<file path="src/rtl/ldl_fifo_ws_v1.sv">
// Write-side pointer and flag controller of a split-pointer FIFO (publishes w_pt, consumes r_pt).
// Define LDL_FIFO_WS_OVF_EN to build the sticky overflow flag; otherwise ovf is tied low.
module ldl_fifo_ws_v1 #(
  parameter int AW       = 8,
  parameter int AFULL_TH = 2**AW - 2
) (
  input  logic          clk,
  input  logic          rst,
  input  logic          we,
  output logic          full,
  output logic          afull,
  output logic [AW-1:0] wa,
  output logic          mw,
  output logic [AW:0]   w_pt,
  input  logic [AW:0]   r_pt,
  output logic [AW:0]   wcnt,
  output logic [AW:0]   peak,
  input  logic          peak_clr,
  output logic          ovf,
  input  logic          ovf_clr
);

  localparam int            DEPTH   = 2**AW;
  localparam logic [AW+1:0] DEPTH_W = (AW+2)'(DEPTH);
  localparam logic [AW+1:0] AFULL_W = (AW+2)'(AFULL_TH);

  logic [AW:0]   w_pt_q, w_pt_d;
  logic          full_q, full_d;
  logic          afull_q, afull_d;
  logic [AW:0]   peak_q, peak_d;
  logic          fw;
  logic [AW+1:0] nxt;

  assign fw   = we & ~full_q;
  assign wcnt = w_pt_q - r_pt;

  // Flags look at the occupancy after this cycle's write but before any read
  // the consumer may retire now; that read only shows up once r_pt moves.
  always_comb begin
    nxt     = {1'b0, wcnt} + {{(AW+1){1'b0}}, fw};
    w_pt_d  = w_pt_q + {{AW{1'b0}}, fw};
    full_d  = (nxt >= DEPTH_W);
    afull_d = (nxt >= AFULL_W);
    if (peak_clr) begin
      peak_d = nxt[AW:0];
    end else if (nxt > {1'b0, peak_q}) begin
      peak_d = nxt[AW:0];
    end else begin
      peak_d = peak_q;
    end
  end

  always_ff @(posedge clk) begin
    if (rst) begin
      w_pt_q  <= '0;
      full_q  <= 1'b0;
      afull_q <= 1'b0;
      peak_q  <= '0;
    end else begin
      w_pt_q  <= w_pt_d;
      full_q  <= full_d;
      afull_q <= afull_d;
      peak_q  <= peak_d;
    end
  end

  assign mw    = fw;
  assign wa    = w_pt_q[AW-1:0];
  assign w_pt  = w_pt_q;
  assign full  = full_q;
  assign afull = afull_q;
  assign peak  = peak_q;

`ifdef LDL_FIFO_WS_OVF_EN
  logic ovf_q, ovf_d;

  // A set in the same cycle as a clear must survive.
  always_comb begin
    ovf_d = (we & full_q) | (ovf_q & ~ovf_clr);
  end

  always_ff @(posedge clk) begin
    if (rst) begin
      ovf_q <= 1'b0;
    end else begin
      ovf_q <= ovf_d;
    end
  end

  assign ovf = ovf_q;
`else
  logic unused_ovf_clr;
  assign unused_ovf_clr = ovf_clr;
  assign ovf            = 1'b0;
`endif

endmodule

</file>
<file path="config.mk">
export PLATFORM = asap7
export DESIGN_NAME = ldl_fifo_ws_v1
export DESIGN_NICKNAME = d
export VERILOG_FILES = /design/src/rtl/ldl_fifo_ws_v1.sv
export SDC_FILE = /design/constraint.sdc
export NUM_CORES = 1
export LEC_CHECK = 0
export BUFFER_PORTS_ARGS = -buffer_cell BUFx2_ASAP7_75t_R
export CORE_MARGIN = 1.2
export CORE_UTILIZATION = 50
export CORNER = TC
export DETAILED_ROUTE_END_ITERATION = 12
export GPL_ROUTABILITY_DRIVEN = 0
export HOLD_SLACK_MARGIN = 5.0
export PLACE_DENSITY = 0.85
export RECOVER_POWER = 100
export SLEW_MARGIN = 10
export SYNTH_ARGS = -nofsm -noshare
export SYNTH_HDL_FRONTEND = slang
export SYNTH_SLANG_ARGS = --single-unit
</file>
<file path="constraint.sdc">
# times in ps, capacitances in fF
create_clock -name clk -period 570 [get_ports clk]
set_input_delay 142.5 -clock clk [delete_from_list [all_inputs] [get_ports clk]]
set_output_delay 142.5 -clock clk [all_outputs]
set_load 10 [all_outputs]
</file>
==> summary.txt, run 1 <==
status: finished clean
H-tree levels: 1
CTS Buf Count: 3
pin count of the biggest net entering global routing: 16
CTS clk-pin slew, worst paths: 37 ps
via count: 2347
asr flop ratio synth: 0%
crit path kind: primary input to primary output
Worst EP arrival: 415 ps
DRC violations left: 0
Reg2Reg Depth: 13
Worst Hold Slack: 68.2 ps
CP required: 428 ps
Antenna Violating Nets Remaining: 0
Layout Skew: 3.72 ps
num rows: 28
cell area after synthesis: 31.5 sq um
P_sw: 0.0689 mW
minimum clock period: 558 ps
post-route insts no fill: 364
CTS tree: done
# placed instances: 360
power share of the clock group: 13.8%
Seq/Total Area, Yosys: 18.5%
drt pass-1 iters: 5
Max-slew headroom: 64.1%
Hold Crit Depth: 1
HPWL after DPL: 497 um
Die X: 10.3 um
Initial Util: 52.9%
Place WS: -33.2 ps
clk sinks: 20
number of antenna diodes: 0
final WL: 588 um
post-synth cell types: 45
synth warn: 1
vias in the first global route: 2246
wire per inst: 1.62 um
Power Total: 0.161 mW
Root Driver: BUFx2
leakage: 31.5 nW
fraction of final layout cells sized beyond drive strength 1: 51.6%
switching share of power: 42.9%
Comb power frac: 55.4%
Final nets: 324
Reg power frac: 30.8%
# setup viols final: 0
CP Capture Type: primary output
setup bufs post-CTS: 0
core area: 59.6 sq um
number of max-cap violations: 0
synthesized flop and latch total: 20
Resized Gates After CTS: 0
Worst VDD drop: 1350 uV
Slew @ Worst Pin: 115 ps
Clk Latency, worst-skew pair: 47 ps
Cells after Synth: 257
dpl cell area: 36.6 sq um
DRT iter0 DRCs: 52
cell area power density: 4370 nW/um^2
vias per inst: 6.45
final worst slack: 12.4 ps
Post-CTS Hold Buffers: 0
post-route cell area: 36.8 sq um
I/O pin count: 53
die area: 107 sq um
Critical Path Fanout Max: 3
Worst Hold Class: flop to flop
Area growth syn-to-layout: 16.8%
first-pass GRT wire length: 992 um
clock buffer depth: 2
IO Port Bufs: 50
dominant synthesized flop cell: DFFHQNx1
Tcrit/Tclk final: 97.8%
Setup crit start kind: primary input
die height: 10.3 um
Int Pwr: 0.0919 mW
syn_area_per_cell: 0.123 sq um
fmax: 1790 MHz
total gr overflow: 0
Slew Limit Fails: 0
Final Hold Fails: 0
RSZ-0062 raised after global routing: false
Total GRT Usage: 6.85%
Syn Nets: 272
## path summary, 6_finish.rpt
path	startpoint	endpoint	slack, ps
min reg2reg	peak[0]	peak[0]	68
max reg2reg	w_pt[0]	peak[7]	32
max	r_pt[0]	wcnt[6]	12
min	peak[0]	peak[0]	68
## through the flow
step	util [%]	setup TNS, ps
after floorplan	-	-1983
after global placement	61.3	-209
after detailed placement	61.3	-251
after CTS	61.9	0
after global routing	61.8	0
final	61.8	0
## layer usage
layer,track usage [%],vias up,wire length [um]
M7,0,-,0
M5,1.27,0,19
M2,13.9,1226,208
M4,3.16,27,64
M3,14.6,127,296
M6,0,0,0
M1,-,967,-
## state kept, by name, summed over array words and instances (netlist names)
signal  count
afull       1
w_pt        9
full        1
peak        9
## worst max-delay path, stage by stage
cell	delay [ps]
BUFx2	19
AND2x4	20
FAx1	31
BUFx3	28
MAJx2	25
AOI221x1	27
OR3x1	44
AND2x6	29
BUFx3	19
BUFx3	29
## layout by cell type, fill, tap and decap left out, types with 3 or more instances in the layout
master	count
OR2x2	7
OAI21x1	5
XNOR2x2	17
AND2x2	14
XOR2x2	8
AOI21x1	3
AOI211x1	8
BUFx3	15
OR3x1	12
BUFx2	55
AO211x2	4
MAJx2	6
NOR2x1	10
AO21x1	15
INVx1	26
OA21x2	4
OA211x2	14
NAND2x1	16
DFFHQNx1	20
XNOR2x1	4
AND3x1	14
## power groups by stage
stage	combinational, mW	sequential, mW	clock (mW)
6_report	0.0892	0.0495	0.0222
5_1_grt	0.0927	0.0499	0.0236
3_3_place_gp	0.0886	0.0513	0
2_1_floorplan	0.0745	0.0505	0
3_5_place_dp	0.0896	0.0513	0
4_1_cts	0.0897	0.0495	0.0225
## cells in the mapped netlist, types with 3 or more instances
master / instances / area share (%)
BUFx6f: 5 / 2.3
NAND3x1: 3 / 1.5
OR2x2: 7 / 1.9
MAJx2: 6 / 2.5
XNOR2x1: 4 / 2.2
AND3x1: 14 / 3.9
OAI21x1: 5 / 1.9
OA21x2: 4 / 1.3
AND2x2: 15 / 4.2
BUFx4f: 4 / 1.5
INVx1: 25 / 3.5
AOI211x1: 8 / 4.4
AOI21x1: 3 / 1.1
AO211x2: 4 / 3.0
NOR2x1: 10 / 2.8
XNOR2x2: 17 / 8.6
DFFHQNx1: 20 / 19
OA211x2: 14 / 5.2
BUFx2: 12 / 2.8
NAND2x1: 16 / 4.4
AO21x1: 14 / 3.9
OR3x1: 12 / 3.3
XOR2x2: 8 / 4.1
## area by class of cell
cell class,count,area (sq um)
inverters,28,1.31
fillers,332,22.8
clock buffers,4,0.335
multi-input cells,187,22.4
well taps,56,1.63
tie cells,1,0.0437
repair buffers,68,5.25
flip-flops and latches,20,5.83
## cell families after synthesis
| logic type | count (synthesis) | synth area share (%) |
|---|---|---|
| AO/OA/AOI/OAI | 62 | 25.2 |
| XOR/XNOR | 29 | 14.9 |
| adder cells (fa/ha/maj) | 7 | 3.15 |
| buffers and inverters | 49 | 10.8 |
| flip-flops | 20 | 18.5 |
| other | 1 | 0.139 |
| AND/OR/NAND/NOR | 89 | 27.3 |
No activity file was read; power rests on OpenSTA's default activity.
==> run 2, diff against run 1 <==
Settings changed: ABC_AREA from default to 1.
==> run 2 against run 1 <==
Net effect: core utilization increased by 2.3 points; area after synthesis is 5.8% lower; sequential power rose by 1%; final area down 3.4%; non-clock buffer count fell by 3; clock power up 2%; register-to-register slack gained 19 ps; critical endpoint is now peak[5].
==> summary.txt, run 2 <==
GR Util M2: 11.9%
Post-CTS Hold Buffers: 0
clk sinks: 20
die height: 10.1 um
synthesized flop and latch total: 20
count leader, synth: INVx1
cell area after synthesis: 29.7 sq um
Tcrit/Tclk final: 94.1%
syn_area_per_cell: 0.115 sq um
Slowest-stage cell, CP: FAx1
Critical Path Fanout Max: 14
switching share of power: 46.5%
Seq/Total Area, Yosys: 19.6%
I/O pin count: 53
power share of the clock group: 14.1%
fraction of final layout cells sized beyond drive strength 1: 44.9%
M4 Wirelength: 49 um
Slew Limit Fails: 0
Root Driver: BUFx2
clock buffer depth: 2
wire per inst: 1.33 um
RSZ-0062 raised after global routing: false
drt pass-1 iters: 2
Cells after Synth: 258
Layout Skew: 4.04 ps
P_sw: 0.0746 mW
fmax: 1860 MHz
num rows: 27
number of antenna diodes: 0
CTS Buf Count: 3
Setup crit start kind: primary input
minimum clock period: 536 ps
Area growth syn-to-layout: 19.8%
M2 wire length: 165 um
top cell type's share of synthesized area: 19.6%
crit path cell chain: BUFx2 > AND2x4 > FAx1 > INVx1 > NOR3x1 > NAND2x2 > AOI21x1 > NAND2x2 > NOR2x1 > NAND2x2 > OAI21x1 > NOR2x2 > AOI21x1 > AND2x2 > NAND2x1 > AOI21x1 > BUFx6f > AND2x2 > NOR2x2
IO Port Bufs: 50
leakage: 30.0 nW
dominant synthesized flop cell: DFFHQNx1
first-pass GRT wire length: 839 um
Register Area: 5.83 sq um
Hold Crit Depth: 1
vias per inst: 5.73
Worst Hold Slack: 67.7 ps
DRT iter0 DRCs: 9
Antenna Violating Nets Remaining: 0
most frequent cells in the layout: BUFx2, INVx1, NAND2x1
total gr overflow: 0
fill count: 316
crit path kind: primary input to flop
M4 usage in global routing: 2.98%
most common cell after layout, fill and taps aside: BUFx2
Syn Nets: 273
cell area power density: 4500 nW/um^2
post-route cell area: 35.6 sq um
Reg power frac: 31.2%
Worst VDD drop: 950 uV
# setup viols final: 0
Post-synth top cells: INVx1, NAND2x1, NOR2x1, XOR2x2, OAI21x1
Resized Gates After CTS: 0
M3 wire len: 251 um
synth warn: 1
Clk Latency, worst-skew pair: 48 ps
Final Hold Fails: 0
Worst EP arrival: 572 ps
final WL: 490 um
CP required: 606 ps
status: finished clean
die area: 102 sq um
Total GRT Usage: 6.27%
H-tree levels: 1
Initial Util: 53.5%
Final nets: 330
CTS clk-pin slew, worst paths: 38 ps
global-route M3 utilization: 13.3%
DRC violations left: 0
layer with the highest usage: M3
number of max-cap violations: 0
vias in the first global route: 2124
Reg2Reg Depth: 18
CP Capture Type: flop
post-synth cell types: 29
Worst Hold Class: flop to flop
ranking of synthesized cells by area: DFFHQNx1, XOR2x2, NAND2x1
Int Pwr: 0.0856 mW
CTS tree: done
pin count of the biggest net entering global routing: 15
area used by multi-input combinational logic: 21.1 sq um
core area: 55.5 sq um
Slew @ Worst Pin: 63.9 ps
Max stage delay on crit path: 60 ps
Die X: 10.1 um
via count: 2107
Max-slew headroom: 80.0%
asr flop ratio synth: 0%
leading area contributor after synthesis: DFFHQNx1
dpl cell area: 35.4 sq um
setup bufs post-CTS: 0
Comb power frac: 54.7%
HPWL after DPL: 435 um
## run 2: cell types whose count changed after synthesis, moves of 13 or more
cell     delta
NOR2x1     +17
INVx1      +13
NAND2x1    +16
XNOR2x2    -15
OAI21x1    +18
OA211x2    -14
XOR2x2     +16
## run 2: power by group through the flow
| stage | Combinational (mW) | Clock [mW] | Sequential [mW] |
|---|---|---|---|
| after global routing | 0.0913 | 0.0240 | 0.0503 |
| after CTS | 0.0888 | 0.0229 | 0.0500 |
| after floorplan | 0.0744 | 0 | 0.0511 |
| after global placement | 0.0877 | 0 | 0.0518 |
| final | 0.0877 | 0.0226 | 0.0500 |
| after detailed placement | 0.0887 | 0 | 0.0518 |
## run 2: worst paths after layout
kind,from,to,slack [ps]
setup / recovery,r_pt[0],peak[5],34
hold / removal,w_pt[8],w_pt[8],68
hold reg to reg,w_pt[8],w_pt[8],68
setup reg to reg,w_pt[0],peak[6],52
## run 2: critical path: cells and delay by family
family / cells / cell delay (ps)
fa+ha+maj: 1 / 60
compound gates: 4 / 71
buf+inv: 3 / 65
simple gates: 11 / 227
## run 2: through the flow
step                      util, %  power, mW  std cells  worst slack, ps  TNS [ps]
final                        64.1      0.160        368             33.6         0
after global routing         64.1      0.166        368             14.1         0
after CTS                    64.3      0.162        368             44.3         0
after detailed placement     63.7      0.141        364            -12.7     -95.0
after global placement       63.7      0.140        364            -6.32     -38.3
after floorplan                 -      0.126        258             -210     -2047
## run 2: per-layer routing
| layer | vias up | part of all wire, % |
|---|---|---|
| M1 | 898 | - |
| M2 | 1088 | 34 |
| M3 | 92 | 51 |
| M4 | 29 | 10 |
| M5 | 0 | 4.9 |
| M6 | 0 | 0 |
| M7 | - | 0 |
## run 2: cell families (layout without fill, tap and decap cells)
kind of cell,count (synthesis),after routing,synth area share [%]
DFF,20,20,19.6
and+or+nand+nor,101,101,34.1
buffers and inverters,52,108,9.48
adders and majority gates,3,3,1.57
other,1,1,0.147
xor gates and xnor gates,27,27,14.6
AOI/OAI and AO/OA,54,54,20.4
## run 2: layout make-up
class                   count  area share [%]
multi-input cells         185            59.4
flip-flops and latches     20            16.4
repair buffers             65            13.9
inverters                  39            4.80
well taps                  54            4.43
clock buffers               4           0.943
tie cells                   1           0.123
==> run 3, diff against run 2 <==
--- a/config.mk
+++ b/config.mk
@@ -6,5 +6,4 @@
 export NUM_CORES = 1
 export LEC_CHECK = 0
-export ABC_AREA = 1
 export BUFFER_PORTS_ARGS = -buffer_cell BUFx2_ASAP7_75t_R
 export CORE_MARGIN = 1.2
==> constraint.sdc (replaced) <==
# times in ps, capacitances in fF
create_clock -name clk -period 570 [get_ports clk]
set_input_delay 28.5 -clock clk [delete_from_list [all_inputs] [get_ports clk]]
set_output_delay 28.5 -clock clk [all_outputs]
set_load 10 [all_outputs]
==> run 3 against run 2 <==
Net effect: clock skew is 1.1 ps higher; worst hold slack worse by 62 ps; sequential share of layout area is 0.20 points higher; via count is 7.3% higher; worst setup slack better by 3.3 ps; cell count is 5.7% lower; combinational power is 3.3% lower; core utilization is 5.1 points lower; global-route usage is 0.060 points higher; critical path type is now flop to flop; highest routed layer unchanged.
==> summary.txt, run 3 (synthesized netlist as in run 1, its figures left out) <==
Int Pwr: 0.0853 mW
Worst Hold Class: primary input to flop
Hold Crit Depth: 2
total gr overflow: 0
IO Port Bufs: 50
die area: 107 sq um
minimum clock period: 533 ps
Clk Latency, worst-skew pair: 48 ps
CTS clk-pin slew, worst paths: 36 ps
M2 wire length: 202 um
P_sw: 0.0671 mW
Initial Util: 52.9%
Max stage delay on crit path: 84 ps
Tcrit/Tclk final: 93.5%
CP bufs+invs: 0
switching share of power: 44.0%
Top delay family on crit path: simple AND/OR/NAND/NOR gates
die height: 10.3 um
power share of the clock group: 12.0%
crit path kind: flop to flop
status: finished clean
Critical Path Fanout Max: 8
Final Hold Fails: 0
leakage: 28.9 nW
Slew @ Worst Pin: 107 ps
Slowest-stage cell, CP: DFFHQNx1
# setup viols final: 0
number of antenna diodes: 0
most common cell after layout, fill and taps aside: BUFx2
clock buffer depth: 2
Power Total: 0.152 mW
Total GRT Usage: 6.33%
RSZ-0062 raised after global routing: false
HPWL after DPL: 470 um
CP required: 603 ps
fraction of final layout cells sized beyond drive strength 1: 48.8%
CTS tree: done
Area growth syn-to-layout: 11.5%
Reg2Reg Depth: 12
drt pass-1 iters: 4
crit path cell chain: FAx1 > XNOR2x2 > XNOR2x2 > AND3x1 > AND2x2 > AND5x2 > OR3x1 > NAND2x1 > OR5x1 > AO21x1 > OA211x2 > AOI211x1
pin count of the biggest net entering global routing: 16
CTS Buf Count: 3
Comb power frac: 55.7%
Worst EP arrival: 566 ps
Worst VDD drop: 1070 uV
M4 Wirelength: 66 um
most used cell, CP: XNOR2x2
Crit path depth: 12
final WL: 569 um
vias in the first global route: 2133
I/O pin count: 53
DRC violations left: 0
Layout Skew: 5.15 ps
M3 wire len: 278 um
Finished Core Util: 59.0%
via count: 2260
wire per inst: 1.64 um
post-route cell area: 35.1 sq um
Final nets: 308
num rows: 28
number of max-cap violations: 0
Place WS: 57.0 ps
Post-CTS Hold Buffers: 0
vias per inst: 6.51
first-pass GRT wire length: 906 um
Max-slew headroom: 66.5%
Reg power frac: 32.3%
Setup crit start kind: flop
Resized Gates After CTS: 0
cell area power density: 4340 nW/um^2
Antenna Violating Nets Remaining: 0
clk sinks: 20
DRT iter0 DRCs: 30
H-tree levels: 1
setup bufs post-CTS: 0
core area: 59.6 sq um
dpl cell area: 35.1 sq um
final worst slack: 37.0 ps
CP Capture Type: flop
Slew Limit Fails: 0
Die X: 10.3 um
Root Driver: BUFx2
fmax: 1880 MHz
most frequent cells in the layout: BUFx2, INVx1, DFFHQNx1
[run 3: cell types whose count changed in the layout (fill, tap and decap cells not counted), sizes merged, moves of 14 or more]
cell	delta
XOR2	-17
OA211	+14
XNOR2	+19
NOR2	-28
NAND2	-19
BUF	-14
OAI21	-18
[run 3: layout make-up]
| class | instances | area [sq um] |
|---|---|---|
| inverter | 28 | 1.31 |
| timing repair buffer | 52 | 3.79 |
| sequential | 20 | 5.83 |
| tie | 1 | 0.0437 |
| multi-input combinational | 187 | 22.3 |
| fill | 326 | 24.5 |
| clock buffer | 3 | 0.219 |
| tap | 56 | 1.63 |
[run 3: metrics by stage]
stage / instances / setup TNS [ps] / hold slack [ps]
after floorplan: 257 / -1308 / 48.2
after global placement: 344 / 0 / 62.8
after detailed placement: 344 / 0 / 63.3
after CTS: 347 / 0 / 6.45
after global routing: 347 / 0 / 5.71
final: 347 / 0 / 5.61
[run 3: power groups by stage]
stage | Sequential [mW] | Clock [mW] | Combinational, mW
4_1_cts | 0.0492 | 0.0183 | 0.0857
2_1_floorplan | 0.0504 | 0 | 0.0744
3_5_place_dp | 0.0510 | 0 | 0.0855
6_report | 0.0493 | 0.0183 | 0.0848
3_3_place_gp | 0.0510 | 0 | 0.0848
5_1_grt | 0.0495 | 0.0195 | 0.0881
[run 3: worst reg2reg max path, stage by stage, from the launching register on]
cell	delay (ps)
DFFHQNx1	84
FAx1	47
XNOR2x2	44
XNOR2x2	33
AND3x1	31
AND2x2	34
AND5x2	57
OR3x1	28
NAND2x1	9
OR5x1	50
AO21x1	40
OA211x2	47
AOI211x1	15
[run 3: worst paths after layout]
check	from	slack, ps	endpoint
min reg2reg	peak[0]	69	peak[0]
max	w_pt[1]	37	peak[8]
max reg2reg	w_pt[1]	37	peak[8]
min	rst	6	peak[8]
[run 3: metal layers]
layer | track usage (%) | share of wire [%] | vias to the layer above
M4 | 3.27 | 12 | 35
M6 | 0 | 0 | 0
M7 | 0 | 0 | -
M5 | 1.77 | 3.7 | 0
M2 | 12.6 | 36 | 1162
M1 | - | - | 934
M3 | 13.0 | 49 | 129
